This design was run with a modified .lib file in place of the original IHP SG13G2 PDK's. Gate delays, capacitances and power were changed (see the excerpt below), so these are not the results of the original IHP SG13G2. The PDK's .lef, .gds and wire RC files are unchanged.

$ cat src/rtl/apb_pkg.sv
// Shared types and constants for the APB register-file completer.
package apb_pkg;

  typedef enum logic [1:0] {
    IDLE  = 2'd0,
    WAIT  = 2'd1,
    READY = 2'd2
  } apb_state_e;

  // pprot bit that marks a non-secure access
  localparam int PPROT_NONSEC_BIT = 1;

  // wide enough for WAIT_CYCLES up to 15
  localparam int WAIT_CNT_W = 4;

  // byte-offset bits within one data word
  function automatic int calc_lsb(input int data_w);
    return (data_w <= 8) ? 0 : $clog2(data_w / 8);
  endfunction

endpackage

$ cat src/rtl/apb_strb_merge.sv
// Byte-lane merge: lanes with strb set take new_word, the rest keep old_word.
module apb_strb_merge #(
  parameter int DATA_W = 32
) (
  input  logic [DATA_W-1:0]   old_word,
  input  logic [DATA_W-1:0]   new_word,
  input  logic [DATA_W/8-1:0] strb,
  output logic [DATA_W-1:0]   merged
);

  for (genvar i = 0; i < DATA_W / 8; i++) begin : g_lane
    assign merged[8*i +: 8] = strb[i] ? new_word[8*i +: 8] : old_word[8*i +: 8];
  end

endmodule

$ cat src/rtl/apb_regfile_slave.sv
// APB4 completer in front of a byte-strobed register file.
// Programmable wait states; misaligned / out-of-range accesses return PSLVERR.
// Optional: define APB_PROT_CHECK_EN to reject non-secure (pprot[1]=1) accesses.
module apb_regfile_slave
  import apb_pkg::*;
#(
  parameter int DATA_W      = 32,
  parameter int ADDR_W      = 8,
  parameter int DEPTH       = 32,
  parameter int WAIT_CYCLES = 0
) (
  input  logic                clk,
  input  logic                reset,
  input  logic                psel,
  input  logic                penable,
  input  logic                pwrite,
  input  logic [ADDR_W-1:0]   paddr,
  input  logic [DATA_W/8-1:0] pstrb,
  input  logic [2:0]          pprot,
  input  logic [DATA_W-1:0]   pwdata,
  output logic                pready,
  output logic                pslverr,
  output logic [DATA_W-1:0]   prdata
);

  localparam int LSB    = calc_lsb(DATA_W);
  localparam int IDX_W  = ADDR_W - LSB;
  localparam int MEM_AW = (DEPTH > 1) ? $clog2(DEPTH) : 1;
  localparam logic [ADDR_W-1:0]     ALIGN_MASK = ADDR_W'((1 << LSB) - 1);
  localparam logic [WAIT_CNT_W-1:0] WAIT_LOAD  = WAIT_CNT_W'(WAIT_CYCLES);

  apb_state_e            state_q, state_d;
  logic [WAIT_CNT_W-1:0] cnt_q, cnt_d;
  logic [DATA_W-1:0]     mem_q [DEPTH];
  logic [DATA_W-1:0]     mem_d [DEPTH];

  logic              setup;
  logic [IDX_W-1:0]  idx;
  logic [MEM_AW-1:0] mem_idx;
  logic              in_range;
  logic              misaligned;
  logic              prot_err;
  logic              err;
  logic              we;
  logic [DATA_W-1:0] rd_word;
  logic [DATA_W-1:0] wr_word;

  // penable low with psel high always starts a fresh transfer
  assign setup      = psel & ~penable;
  assign idx        = paddr[ADDR_W-1:LSB];
  assign mem_idx    = MEM_AW'(idx);
  assign in_range   = (32'(idx) < DEPTH);
  assign misaligned = |(paddr & ALIGN_MASK);

`ifdef APB_PROT_CHECK_EN
  assign prot_err = pprot[PPROT_NONSEC_BIT];
`else
  assign prot_err = 1'b0;
`endif

  // only pprot[1] can ever matter; keep the rest visibly intentional
  logic unused_pprot;
  assign unused_pprot = ^pprot;

  assign err     = misaligned | ~in_range | prot_err;
  assign rd_word = mem_q[mem_idx];
  assign we      = (state_q == READY) && pwrite && !err;

  apb_strb_merge #(.DATA_W(DATA_W)) u_merge (
    .old_word (rd_word),
    .new_word (pwdata),
    .strb     (pstrb),
    .merged   (wr_word)
  );

  // transfer sequencing: setup -> optional wait countdown -> one READY cycle
  always_comb begin
    state_d = state_q;
    cnt_d   = cnt_q;
    unique case (state_q)
      IDLE: begin
        if (setup) begin
          state_d = (WAIT_CYCLES == 0) ? READY : WAIT;
          cnt_d   = WAIT_LOAD;
        end
      end
      WAIT: begin
        if (!psel) begin
          state_d = IDLE;
          cnt_d   = '0;
        end else if (!penable) begin
          state_d = (WAIT_CYCLES == 0) ? READY : WAIT;
          cnt_d   = WAIT_LOAD;
        end else if (cnt_q == WAIT_CNT_W'(1)) begin
          state_d = READY;
          cnt_d   = '0;
        end else begin
          cnt_d = cnt_q - 1'b1;
        end
      end
      READY: begin
        if (setup) begin
          state_d = (WAIT_CYCLES == 0) ? READY : WAIT;
          cnt_d   = WAIT_LOAD;
        end else begin
          state_d = IDLE;
          cnt_d   = '0;
        end
      end
      default: begin
        state_d = IDLE;
        cnt_d   = '0;
      end
    endcase
  end

  // state and counter registers
  always_ff @(posedge clk or posedge reset) begin
    if (reset) begin
      state_q <= IDLE;
      cnt_q   <= '0;
    end else begin
      state_q <= state_d;
      cnt_q   <= cnt_d;
    end
  end

  // next memory image: only the addressed word changes on a clean write
  always_comb begin
    mem_d = mem_q;
    if (we) mem_d[mem_idx] = wr_word;
  end

  // register file storage, cleared on reset
  always_ff @(posedge clk or posedge reset) begin
    if (reset) begin
      for (int i = 0; i < DEPTH; i++) mem_q[i] <= '0;
    end else begin
      mem_q <= mem_d;
    end
  end

  // response is driven only in READY; everything else reads as zero
  always_comb begin
    pready  = 1'b0;
    pslverr = 1'b0;
    prdata  = '0;
    if (state_q == READY) begin
      pready  = 1'b1;
      pslverr = err;
      if (!pwrite && !err) prdata = rd_word;
    end
  end

endmodule

$ cat config.mk
export PLATFORM = ihp-sg13g2
export DESIGN_NAME = apb_regfile_slave
export DESIGN_NICKNAME = d
export VERILOG_FILES = /design/src/rtl/apb_pkg.sv /design/src/rtl/apb_strb_merge.sv /design/src/rtl/apb_regfile_slave.sv
export SDC_FILE = /design/constraint.sdc
export NUM_CORES = 2
export LEC_CHECK = 0
export BUFFER_PORTS_ARGS = -buffer_cell sg13g2_buf_4
export CELL_PAD_IN_SITES_DETAIL_PLACEMENT = 1
export CELL_PAD_IN_SITES_GLOBAL_PLACEMENT = 2
export CORE_UTILIZATION = 48
export CTS_CLUSTER_DIAMETER = 60
export DETAILED_ROUTE_END_ITERATION = 10
export HOLD_SLACK_MARGIN = 0.03
export LIB_FILES = /design/modified/sg13g2_stdcell_typ_1p20V_25C.lib
export PLACE_DENSITY = 0.81
export SYNTH_ARGS = -nofsm -noshare
export SYNTH_HDL_FRONTEND = slang
export SYNTH_HIERARCHICAL = 1
export SYNTH_SLANG_ARGS = --single-unit
$ cat constraint.sdc
create_clock -name clk -period 23.7 [get_ports clk]
set_input_delay 1.185 -clock clk [delete_from_list [all_inputs] [get_ports clk]]
set_output_delay 1.185 -clock clk [all_outputs]
set_load 0.01 [all_outputs]
$ cat ihp-sg13g2_excerpts/config.mk
# From ihp-sg13g2/config.mk (excerpt)
# A value set with ?= is a default, which the design's own settings replace.
export DONT_USE_CELLS += \
sg13g2_lgcp_1 \
sg13g2_sighold \
sg13g2_slgcp_1 \
sg13g2_dfrbp_2
export IO_PLACER_V ?= Metal2
export IO_PLACER_H ?= Metal3
export MIN_ROUTING_LAYER    ?= Metal2
export MAX_ROUTING_LAYER    ?= Metal5
$ cat ihp-sg13g2_excerpts/tech.lef
# From ihp-sg13g2/lef/sg13g2_tech.lef (excerpt)
LAYER Metal1
  TYPE ROUTING ;
  DIRECTION HORIZONTAL ;
  PITCH 0.42 ;
  WIDTH 0.16 ;
END Metal1
LAYER Metal2
  TYPE ROUTING ;
  DIRECTION VERTICAL ;
  PITCH 0.48 ;
  WIDTH 0.20 ;
END Metal2
LAYER Metal3
  TYPE ROUTING ;
  DIRECTION HORIZONTAL ;
  PITCH 0.42 ;
  WIDTH 0.20 ;
END Metal3
LAYER Metal4
  TYPE ROUTING ;
  DIRECTION VERTICAL ;
  PITCH 0.48 ;
  WIDTH 0.20 ;
END Metal4
LAYER Metal5
  TYPE ROUTING ;
  DIRECTION HORIZONTAL ;
  PITCH 0.42 ;
  WIDTH 0.20 ;
END Metal5
# From ihp-sg13g2/lef/sg13g2_stdcell.lef (excerpt)
SITE CoreSite
  CLASS CORE ;
  SIZE 0.48 BY 3.78 ;
END CoreSite
$ cat ihp-sg13g2_excerpts/setRC.tcl
# From ihp-sg13g2/setRC.tcl (excerpt)
# kohm/um and pF/um, for estimates until the routed wires are extracted.
set_layer_rc -layer Metal2 -resistance 2.53519E-03 -capacitance 1.69121E-04
set_layer_rc -layer Metal3 -resistance 1.54329E-03 -capacitance 1.82832E-04
set_layer_rc -layer Metal4 -resistance 6.31424E-04 -capacitance 1.66454E-04
set_layer_rc -layer Metal5 -resistance 6.84051E-04 -capacitance 8.57431E-05
set_wire_rc -signal -resistance 2.07259E-03 -capacitance 1.73072E-04
set_wire_rc -clock -resistance 2.48603E-03 -capacitance 1.44812E-04
$ cat ihp-sg13g2_excerpts/modified/cells.lib
/* modified .lib (not the original values) */
/* Excerpt of the modified library that the flow read. Cells: for some kinds of gate, the type with
   the most instances after synthesis. It also covers part of the worst setup path after layout.
   Delay tables are given for some arcs of that path, cut to the rows and columns near its slews and
   loads. Where several tables fit an arc's edges, the slowest sets its delay; tables that set no
   delay on this path are left out. The other tables are samples, cut to their first index points.
   Everything else is left out. */
/* /design/modified/sg13g2_stdcell_typ_1p20V_25C.lib (modified) */
library (sg13g2_stdcell_typ_1p20V_25C) {
  delay_model : table_lookup;
  capacitive_load_unit (1,pf);
  leakage_power_unit : "1pW";
  time_unit : "1ns";
  voltage_unit : "1V";
  nom_voltage : 1.2;
  power_lut_template (POWER_7x7ds1) {
    variable_1 : input_transition_time;
    variable_2 : total_output_net_capacitance;
  }
  lu_table_template (TIMING_DELAY_7x7ds1) {
    variable_1 : input_net_transition;
    variable_2 : total_output_net_capacitance;
  }
  power_lut_template (passive_POWER_7x1ds1) {
    variable_1 : input_transition_time;
  }
  cell (sg13g2_a22oi_1) {
    area : 10.8486;
    cell_leakage_power : 52.7687;
    pin (Y) {
      direction : "output";
      function : "!((A1*A2)+(B1*B2))";
      timing () {
        related_pin : "A1";
        timing_sense : negative_unate;
        timing_type : combinational;
        cell_rise (TIMING_DELAY_7x7ds1) {
          index_1 ("0.0186, 0.0966");
          index_2 ("0.001, 0.0234");
          values ( \
            "0.0675941, 0.231937", \
            "0.102535, 0.27357" \
          );
        }
      }
    }
    pin (A1) {
      direction : "input";
      capacitance : 0.00406573;
    }
    pin (A2) {
      direction : "input";
      capacitance : 0.00405535;
    }
    pin (B1) {
      direction : "input";
      capacitance : 0.00397961;
    }
    pin (B2) {
      direction : "input";
      capacitance : 0.00395016;
    }
  }
  cell (sg13g2_and3_1) {
    area : 12.7008;
    cell_leakage_power : 76.2642;
    pin (X) {
      direction : "output";
      function : "(A*B*C)";
      timing () {
        related_pin : "A";
        timing_sense : positive_unate;
        timing_type : combinational;
        cell_rise (TIMING_DELAY_7x7ds1) {
          index_1 ("0.0186, 0.0966, 0.174");
          index_2 ("0.001, 0.0234");
          values ( \
            "0.0899004, 0.165508", \
            "0.1217, 0.197818", \
            "0.144849, 0.222502" \
          );
        }
      }
    }
    pin (A) {
      direction : "input";
      capacitance : 0.00314429;
    }
    pin (B) {
      direction : "input";
      capacitance : 0.00311787;
    }
    pin (C) {
      direction : "input";
      capacitance : 0.00312788;
    }
  }
  cell (sg13g2_buf_1) {
    area : 7.2576;
    pin (X) {
      direction : "output";
      function : "A";
      timing () {
        related_pin : "A";
        timing_sense : positive_unate;
        timing_type : combinational;
        cell_rise (TIMING_DELAY_7x7ds1) {
          index_1 ("0.0186, 0.0966, 0.174, 0.3294, 0.6408, 1.263");
          index_2 ("0.0234, 0.039, 0.0648, 0.108");
          values ( \
            "0.184504, 0.254226, 0.36931, 0.56155", \
            "0.238765, 0.3086, 0.423504, 0.616038", \
            "0.273246, 0.342949, 0.458046, 0.650323", \
            "0.324326, 0.393898, 0.508475, 0.700526", \
            "0.398413, 0.467387, 0.581819, 0.773157", \
            "0.504275, 0.573125, 0.686643, 0.87824" \
          );
        }
      }
    }
    pin (A) {
      direction : "input";
      capacitance : 0.00221812;
    }
  }
  cell (sg13g2_buf_4) {
    area : 14.5152;
    cell_leakage_power : 165.303;
    pin (X) {
      direction : "output";
      function : "A";
      timing () {
        related_pin : "A";
        timing_sense : positive_unate;
        timing_type : combinational;
        cell_fall (TIMING_DELAY_7x7ds1) {
          index_1 ("0.0966, 0.174, 0.3294");
          index_2 ("0.001, 0.0936");
          values ( \
            "0.159752, 0.264088", \
            "0.19924, 0.306914", \
            "0.25543, 0.370854" \
          );
        }
      }
    }
    pin (A) {
      direction : "input";
      capacitance : 0.00362811;
    }
  }
  cell (sg13g2_dfrbpq_1) {
    area : 48.9888;
    cell_leakage_power : 265.468;
    pin (Q) {
      direction : "output";
      function : "IQ";
      timing () {
        related_pin : "CLK";
        timing_sense : non_unate;
        timing_type : rising_edge;
        cell_rise (TIMING_DELAY_7x7ds1) {
          index_1 ("0.0186, 0.0966");
          index_2 ("0.001, 0.0234");
          values ( \
            "0.201642, 0.285807", \
            "0.250109, 0.335016" \
          );
        }
      }
    }
    pin (CLK) {
      direction : "input";
      capacitance : 0.00249271;
      internal_power () {
        rise_power (passive_POWER_7x1ds1) {
          index_1 ("0.0186, 0.0966, 0.174");
          values ( \
            "0.0161283, 0.0155643, 0.0156029" \
          );
        }
      }
    }
    pin (D) {
      direction : "input";
      capacitance : 0.00127766;
    }
    pin (RESET_B) {
      direction : "input";
      capacitance : 0.00457799;
    }
    ff (IQ,IQN) {
      clear : "RESET_B'";
      clocked_on : "CLK";
      next_state : "D";
    }
  }
  cell (sg13g2_inv_1) {
    area : 5.4432;
    cell_leakage_power : 32.1316;
    pin (Y) {
      direction : "output";
      function : "!(A)";
      timing () {
        related_pin : "A";
        timing_sense : negative_unate;
        timing_type : combinational;
        cell_rise (TIMING_DELAY_7x7ds1) {
          index_1 ("0.0186, 0.0966");
          index_2 ("0.001, 0.0234, 0.039");
          values ( \
            "0.0252946, 0.104423, 0.157609", \
            "0.0489951, 0.156676, 0.211981" \
          );
        }
      }
    }
    pin (A) {
      direction : "input";
      capacitance : 0.00298215;
    }
  }
  cell (sg13g2_mux2_1) {
    area : 18.144;
    cell_leakage_power : 125.633;
    pin (X) {
      direction : "output";
      function : "(!S*A0)+(S*A1)";
      timing () {
        related_pin : "S";
        timing_sense : negative_unate;
        timing_type : combinational;
        when : "(A0 * !A1)";
        cell_fall (TIMING_DELAY_7x7ds1) {
          index_1 ("0.174, 0.3294, 0.6408");
          index_2 ("0.001, 0.0234");
          values ( \
            "0.183603, 0.246195", \
            "0.212593, 0.275275", \
            "0.254996, 0.317701" \
          );
        }
      }
      internal_power () {
        related_pin : "S";
        rise_power (POWER_7x7ds1) {
          index_1 ("0.0186, 0.0966, 0.174");
          index_2 ("0.001, 0.0234");
          values ( \
            "0.0108014, 0.0112543", \
            "0.0106927, 0.0111226", \
            "0.0106555, 0.0110012" \
          );
        }
      }
    }
    pin (A0) {
      direction : "input";
      capacitance : 0.00358691;
    }
    pin (A1) {
      direction : "input";
      capacitance : 0.00372115;
    }
    pin (S) {
      direction : "input";
      capacitance : 0.0065149;
    }
  }
  cell (sg13g2_nand3_1) {
    area : 9.072;
    cell_leakage_power : 33.1302;
    pin (Y) {
      direction : "output";
      function : "!(A*B*C)";
      timing () {
        related_pin : "C";
        timing_sense : negative_unate;
        timing_type : combinational;
        cell_rise (TIMING_DELAY_7x7ds1) {
          index_1 ("0.0186, 0.0966");
          index_2 ("0.001, 0.0234");
          values ( \
            "0.0401748, 0.122744", \
            "0.0790446, 0.178678" \
          );
        }
      }
      internal_power () {
        related_pin : "C";
        rise_power (POWER_7x7ds1) {
          index_1 ("0.0186, 0.0966, 0.174");
          index_2 ("0.001, 0.0234, 0.039");
          values ( \
            "0.00284061, 0.00285501, 0.00280716", \
            "0.00258418, 0.00272614, 0.00271914", \
            "0.00265651, 0.00265801, 0.00269641" \
          );
        }
      }
    }
    pin (A) {
      direction : "input";
      capacitance : 0.00331174;
    }
    pin (B) {
      direction : "input";
      capacitance : 0.00346091;
    }
    pin (C) {
      direction : "input";
      capacitance : 0.00342605;
    }
  }
  cell (sg13g2_nand4_1) {
    area : 10.8864;
    pin (Y) {
      direction : "output";
      function : "!(A*B*C*D)";
      timing () {
        related_pin : "D";
        timing_sense : negative_unate;
        timing_type : combinational;
        cell_fall (TIMING_DELAY_7x7ds1) {
          index_1 ("0.0186, 0.0966, 0.174, 0.3294");
          index_2 ("0.001, 0.0234");
          values ( \
            "0.106184, 0.333939", \
            "0.139256, 0.371181", \
            "0.16192, 0.401198", \
            "0.195187, 0.453139" \
          );
        }
      }
    }
    pin (A) {
      direction : "input";
      capacitance : 0.00330168;
    }
    pin (B) {
      direction : "input";
      capacitance : 0.00346189;
    }
    pin (C) {
      direction : "input";
      capacitance : 0.00348343;
    }
    pin (D) {
      direction : "input";
      capacitance : 0.00344924;
    }
  }
  cell (sg13g2_nor2b_1) {
    area : 9.072;
    cell_leakage_power : 66.4316;
    pin (Y) {
      direction : "output";
      function : "!(A+!B_N)";
      timing () {
        related_pin : "B_N";
        timing_sense : positive_unate;
        timing_type : combinational;
        cell_fall (TIMING_DELAY_7x7ds1) {
          index_1 ("0.0186, 0.0966");
          index_2 ("0.001, 0.0234");
          values ( \
            "0.0995895, 0.190833", \
            "0.156027, 0.249267" \
          );
        }
      }
    }
    pin (A) {
      direction : "input";
      capacitance : 0.00377129;
    }
    pin (B_N) {
      direction : "input";
      capacitance : 0.00292305;
    }
  }
  cell (sg13g2_or4_1) {
    area : 14.5152;
    cell_leakage_power : 69.501;
    pin (X) {
      direction : "output";
      function : "(A+B+C+D)";
      timing () {
        related_pin : "A";
        timing_sense : positive_unate;
        timing_type : combinational;
        cell_fall (TIMING_DELAY_7x7ds1) {
          index_1 ("0.0966, 0.174");
          index_2 ("0.001, 0.0234");
          values ( \
            "0.201884, 0.284483", \
            "0.219829, 0.303022" \
          );
        }
      }
    }
    pin (A) {
      direction : "input";
      capacitance : 0.00305366;
    }
    pin (B) {
      direction : "input";
      capacitance : 0.00294664;
    }
    pin (C) {
      direction : "input";
      capacitance : 0.00290798;
    }
    pin (D) {
      direction : "input";
      capacitance : 0.0028111;
    }
  }
}
The following results are with the modified .lib, not the original.
Use of the excerpt's cells after synthesis:

Instances and area
* mux2_1: count 1568, area of all instances 28449.8 um2
* dfrbpq_1: count 1025, area of all instances 50213.5 um2
* nand3_1: count 457, area of all instances 4145.9 um2
* buf_4: count 127, area of all instances 1843.4 um2
* nand4_1: count 125, area of all instances 1360.8 um2
* buf_1: count 93, area of all instances 675.0 um2
* nor2b_1: count 41, area of all instances 372.0 um2
* or4_1: count 32, area of all instances 464.5 um2
* a22oi_1: count 3, area of all instances 32.5 um2
* and3_1: count 2, area of all instances 25.4 um2
* inv_1: count 2, area of all instances 10.9 um2
* other types (18): count 332, area of all instances 6052.8 um2
* all cells: count 3807, area of all instances 93646.5 um2

Slew, load and delay along the final worst setup path:

Extracted parasitics: loads include the wires, and delays are computed at the effective capacitance, not at the whole load.

* kind: input-to-output
* input arrival: 1.1850 ns

Arc by arc
* buf_4: arc A to X, transitions rise to rise, wire delay to the input 0.0000 ns, input transition 0.0001 ns, load capacitance 0.0383 pF, arc delay 0.1453 ns
* buf_1: arc A to X, transitions rise to rise, wire delay to the input 0.0005 ns, input transition 0.0838 ns, load capacitance 0.0632 pF, arc delay 0.4064 ns
* buf_1: arc A to X, transitions rise to rise, wire delay to the input 0.0026 ns, input transition 0.4183 ns, load capacitance 0.0360 pF, arc delay 0.4010 ns
* buf_1: arc A to X, transitions rise to rise, wire delay to the input 0.0006 ns, input transition 0.2458 ns, load capacitance 0.0608 pF, arc delay 0.4630 ns
* buf_1: arc A to X, transitions rise to rise, wire delay to the input 0.0012 ns, input transition 0.4031 ns, load capacitance 0.0725 pF, arc delay 0.5583 ns
* buf_1: arc A to X, transitions rise to rise, wire delay to the input 0.0030 ns, input transition 0.4784 ns, load capacitance 0.0737 pF, arc delay 0.5802 ns
* buf_1: arc A to X, transitions rise to rise, wire delay to the input 0.0043 ns, input transition 0.4867 ns, load capacitance 0.0568 pF, arc delay 0.5095 ns
* buf_1: arc A to X, transitions rise to rise, wire delay to the input 0.0003 ns, input transition 0.3783 ns, load capacitance 0.0728 pF, arc delay 0.5539 ns
* buf_1: arc A to X, transitions rise to rise, wire delay to the input 0.0012 ns, input transition 0.4802 ns, load capacitance 0.0666 pF, arc delay 0.5510 ns
* buf_1: arc A to X, transitions rise to rise, wire delay to the input 0.0023 ns, input transition 0.4416 ns, load capacitance 0.0594 pF, arc delay 0.5102 ns
* buf_1: arc A to X, transitions rise to rise, wire delay to the input 0.0014 ns, input transition 0.3952 ns, load capacitance 0.0617 pF, arc delay 0.5094 ns
* mux2_1: arc S to X, transitions rise to fall, wire delay to the input 0.0008 ns, input transition 0.4092 ns, load capacitance 0.0079 pF, arc delay 0.2428 ns
* nand3_1: arc C to Y, transitions fall to rise, wire delay to the input 0.0001 ns, input transition 0.0462 ns, load capacitance 0.0070 pF, arc delay 0.0775 ns
* nand4_1: arc D to Y, transitions rise to fall, wire delay to the input 0.0001 ns, input transition 0.1208 ns, load capacitance 0.0056 pF, arc delay 0.1941 ns
* or4_1: arc A to X, transitions fall to fall, wire delay to the input 0.0001 ns, input transition 0.1388 ns, load capacitance 0.0140 pF, arc delay 0.2595 ns
* nor2b_1: arc B_N to Y, transitions fall to fall, wire delay to the input 0.0003 ns, input transition 0.0740 ns, load capacitance 0.0039 pF, arc delay 0.1517 ns
* buf_4: arc A to X, transitions fall to fall, wire delay to the input 0.0000 ns, input transition 0.2109 ns, load capacitance 0.0134 pF, arc delay 0.2273 ns

* arrival: 7.5452 ns
* required time: 22.5150 ns
* path slack: 14.9698 ns

The following results are with the modified .lib, not the original.
==> run metrics <==
Port Buffers 82; Die Span Y 477 µm; final cell count without fillers 4,353; initial antenna violation count 1; library cells used by synthesis 29; # rows 116; Final Wtd Congestion 0.447; RSZ-0062 raised after global routing false; Initial Util 48.4%; area grow syn2layout 8.32%; CTS tree built; Clock transition at path regs 0.04 ns; WP depth 17; Synth area leaders dfrbpq_1 (54%), mux2_1 (30%), nand3_1 (4.4%); Final Critical Period 8.73 ns; gr ovfl total 0; violated checks fanout limit; fmax 115 MHz; CTS Sinks 1,025; Bufs and invs on worst path 12; cells after synthesis 3,807; max-fanout violation count 1; Max-Cap Viols 0; fin. max-slew vios 0; htree depth 5; drt via density 7.39; drt pass-1 iters 4; clk buf depth 4; die width 477 µm; HP Class reg -> reg; share of layout cells above drive strength 1 7.88%; Worst R2R Start state_q[1]$_DFFE_PP0P_; diodes inserted 0; delay-heaviest family, CP buffers and inverters; Via Count 32,200; CTS root buf buf_16; starting DRC count in detailed routing 1,768; worst reg-to-reg path cell count 8; area of the core 193,000 µm²; DP HPWL 148 mm; Tot GR Track Use 11.6%; post-route setup TNS 0 ns; Worst Path Max Fanout 8; Critical Path End prdata[20]; Worst setup EP type output pin; Setup Viol. Count Final 0; post-cts gate resize count 0; hold buffer count at CTS 0; Clock Skew 0.0254 ns; crit path max-delay cell type buf_1; io pins 86; post-route antenna net violation count 0; power per cell area 53.3 nW/µm²; reg-to-reg endpoint mem_q[942]$_DFFE_PP0P_; proportion of synthesized chip area in sequential cells 53.6%; Setup Fix Bufs, Post-CTS 0; yosys warns 4; Crit. Startpoint paddr[2]; post-synth net total 3,859; largest net degree at the start of global routing 17; drt drc 0; area leader, netlist dfrbpq_1; Num CTS Buffers 187; WS Path Type in -> out; worst-margin pin slew 1.37 ns; final hold viol count 0; PnR Total Power 5.40 mW; vias in the first global route 34,800; post-synth top area share 53.6%; Tap Cells 0; reg-to-reg setup timing slack 18.01 ns; Critical Path RT 22.51 ns; Worst path most repeated cell buf_1; Die ar. 227,000 µm²; Slew headroom 45.3%; Final nets 4,362; cell-by-cell trace of the critical path buf_4 -> buf_1 -> buf_1 -> buf_1 -> buf_1 -> buf_1 -> buf_1 -> buf_1 -> buf_1 -> buf_1 -> buf_1 -> mux2_1 -> nand3_1 -> nand4_1 -> or4_1 -> nor2b_1 -> buf_4; outcome finished, violations left; CP Launch Type input port; first-pass GRT wire length 301 mm; flops & latches, synth 1,025; Worst-Skew Late Latency 0.73 ns; average wire per standard cell 47.8 µm; Final period util 36.8%; final wirelength 208 mm; Cell Area, Synth 93,600 µm²; Leakage 2750 nW; VDD IR max 0.000823 V; worst hold path startpoint mem_q[389]$_DFFE_PP0P_; placed instance count 4,121; mean post-synth cell area 24.6 µm²; CP peak stage delay 0.58 ns; crit path DAT 7.55 ns
[stage by stage]
| step | cell area [µm²] | setup WS, ns | utilization (%) | hold WS [ns] |
|---|---|---|---|---|
| floorplan | 93600 | 2.38 | - | 0.360 |
| global placement | 92100 | 15.04 | 47.6 | 0.370 |
| detailed placement | 92100 | 15.03 | 47.6 | 0.372 |
| CTS | 101000 | 14.97 | 52.4 | 0.389 |
| global route | 101000 | 14.64 | 52.4 | 0.392 |
| finish | 101000 | 14.97 | 52.4 | 0.385 |
[area by class of cell]
class                           count  area, µm²
Inverter                            3       18.1
Clock buffer                      216       9190
Clock inverter                     16        145
Multi-Input combinational cell   2332      35800
Timing Repair Buffer              761       6120
Fill cell                       11000      92000
Sequential cell                  1025      50200
[worst min-delay path by stage]
| stage | to | slack, ns | cells past startpoint |
|---|---|---|---|
| floorplan | mem_q[1000]$_DFFE_PP0P_ | 0.36 | 1 |
| global placement | mem_q[1016]$_DFFE_PP0P_ | 0.37 | 1 |
| detailed placement | mem_q[865]$_DFFE_PP0P_ | 0.37 | 1 |
| CTS | mem_q[176]$_DFFE_PP0P_ | 0.39 | 1 |
| global route | mem_q[378]$_DFFE_PP0P_ | 0.39 | 1 |
| finish | mem_q[389]$_DFFE_PP0P_ | 0.38 | 1 |
[report_power, final]
group / switching, mW / total [mW] / internal [mW]
logic: 0.0931 / 0.148 / 0.0550
clock network: 0.555 / 1.82 / 1.26
registers: 0.00547 / 3.44 / 3.43
total: 0.653 / 5.40 / 4.75
[sequential cells by signal, indices dropped and copies added (netlist names)]
signal and flops:
state_q 1, mem_q 1024
[routing by layer]
layer   vias up  wire (µm)  global-route usage, %
Metal1    15600          -                      -
Metal2    16000     107000                   27.9
Metal3      585      95200                   19.1
Metal4        6       5200                  0.323
Metal5        -         15                      0
[synthesized netlist by cell type (all sizes together)]
master	number
or4	32
dfrbpq	1025
a22oi	3
nor2	18
mux2	1568
nor2b	45
and2	2
nor3	2
buf	428
and4	1
and3	2
inv	3
dlygate4sd2	19
nor4	2
nand3	457
nand4	125
nand3b	1
nand2	71
nand2b	3
[kinds of logic after synthesis]
family | after synthesis | synth area share, %
muxes | 1568 | 30.4
DFF | 1025 | 53.6
and+or+nand+nor | 761 | 7.77
buffers and inverters | 450 | 8.20
AOI/OAI and AO/OA | 3 | 0.0348
[cells in the final DEF, fill, tap and decap left out]
cell	instances
mux2_1	1568
dfrbpq_1	1025
buf_1	679
nand3_1	457
buf_16	198
nand4_1	125
buf_4	82
nand2_1	66
nor2b_1	41
or4_1	32
nor2_2	16
buf_2	15
inv_2	9
inv_4	8
nand2_2	5
nor2b_2	4
a22oi_1	3
buf_8	3
inv_1	2
and3_1	2
nor2_1	2
nand2b_2	2
nor3_1	2
and2_1	2
nor4_2	1
nand2b_1	1
nor4_1	1
and4_1	1
nand3b_1	1
(Power assumes the default switching activity.)
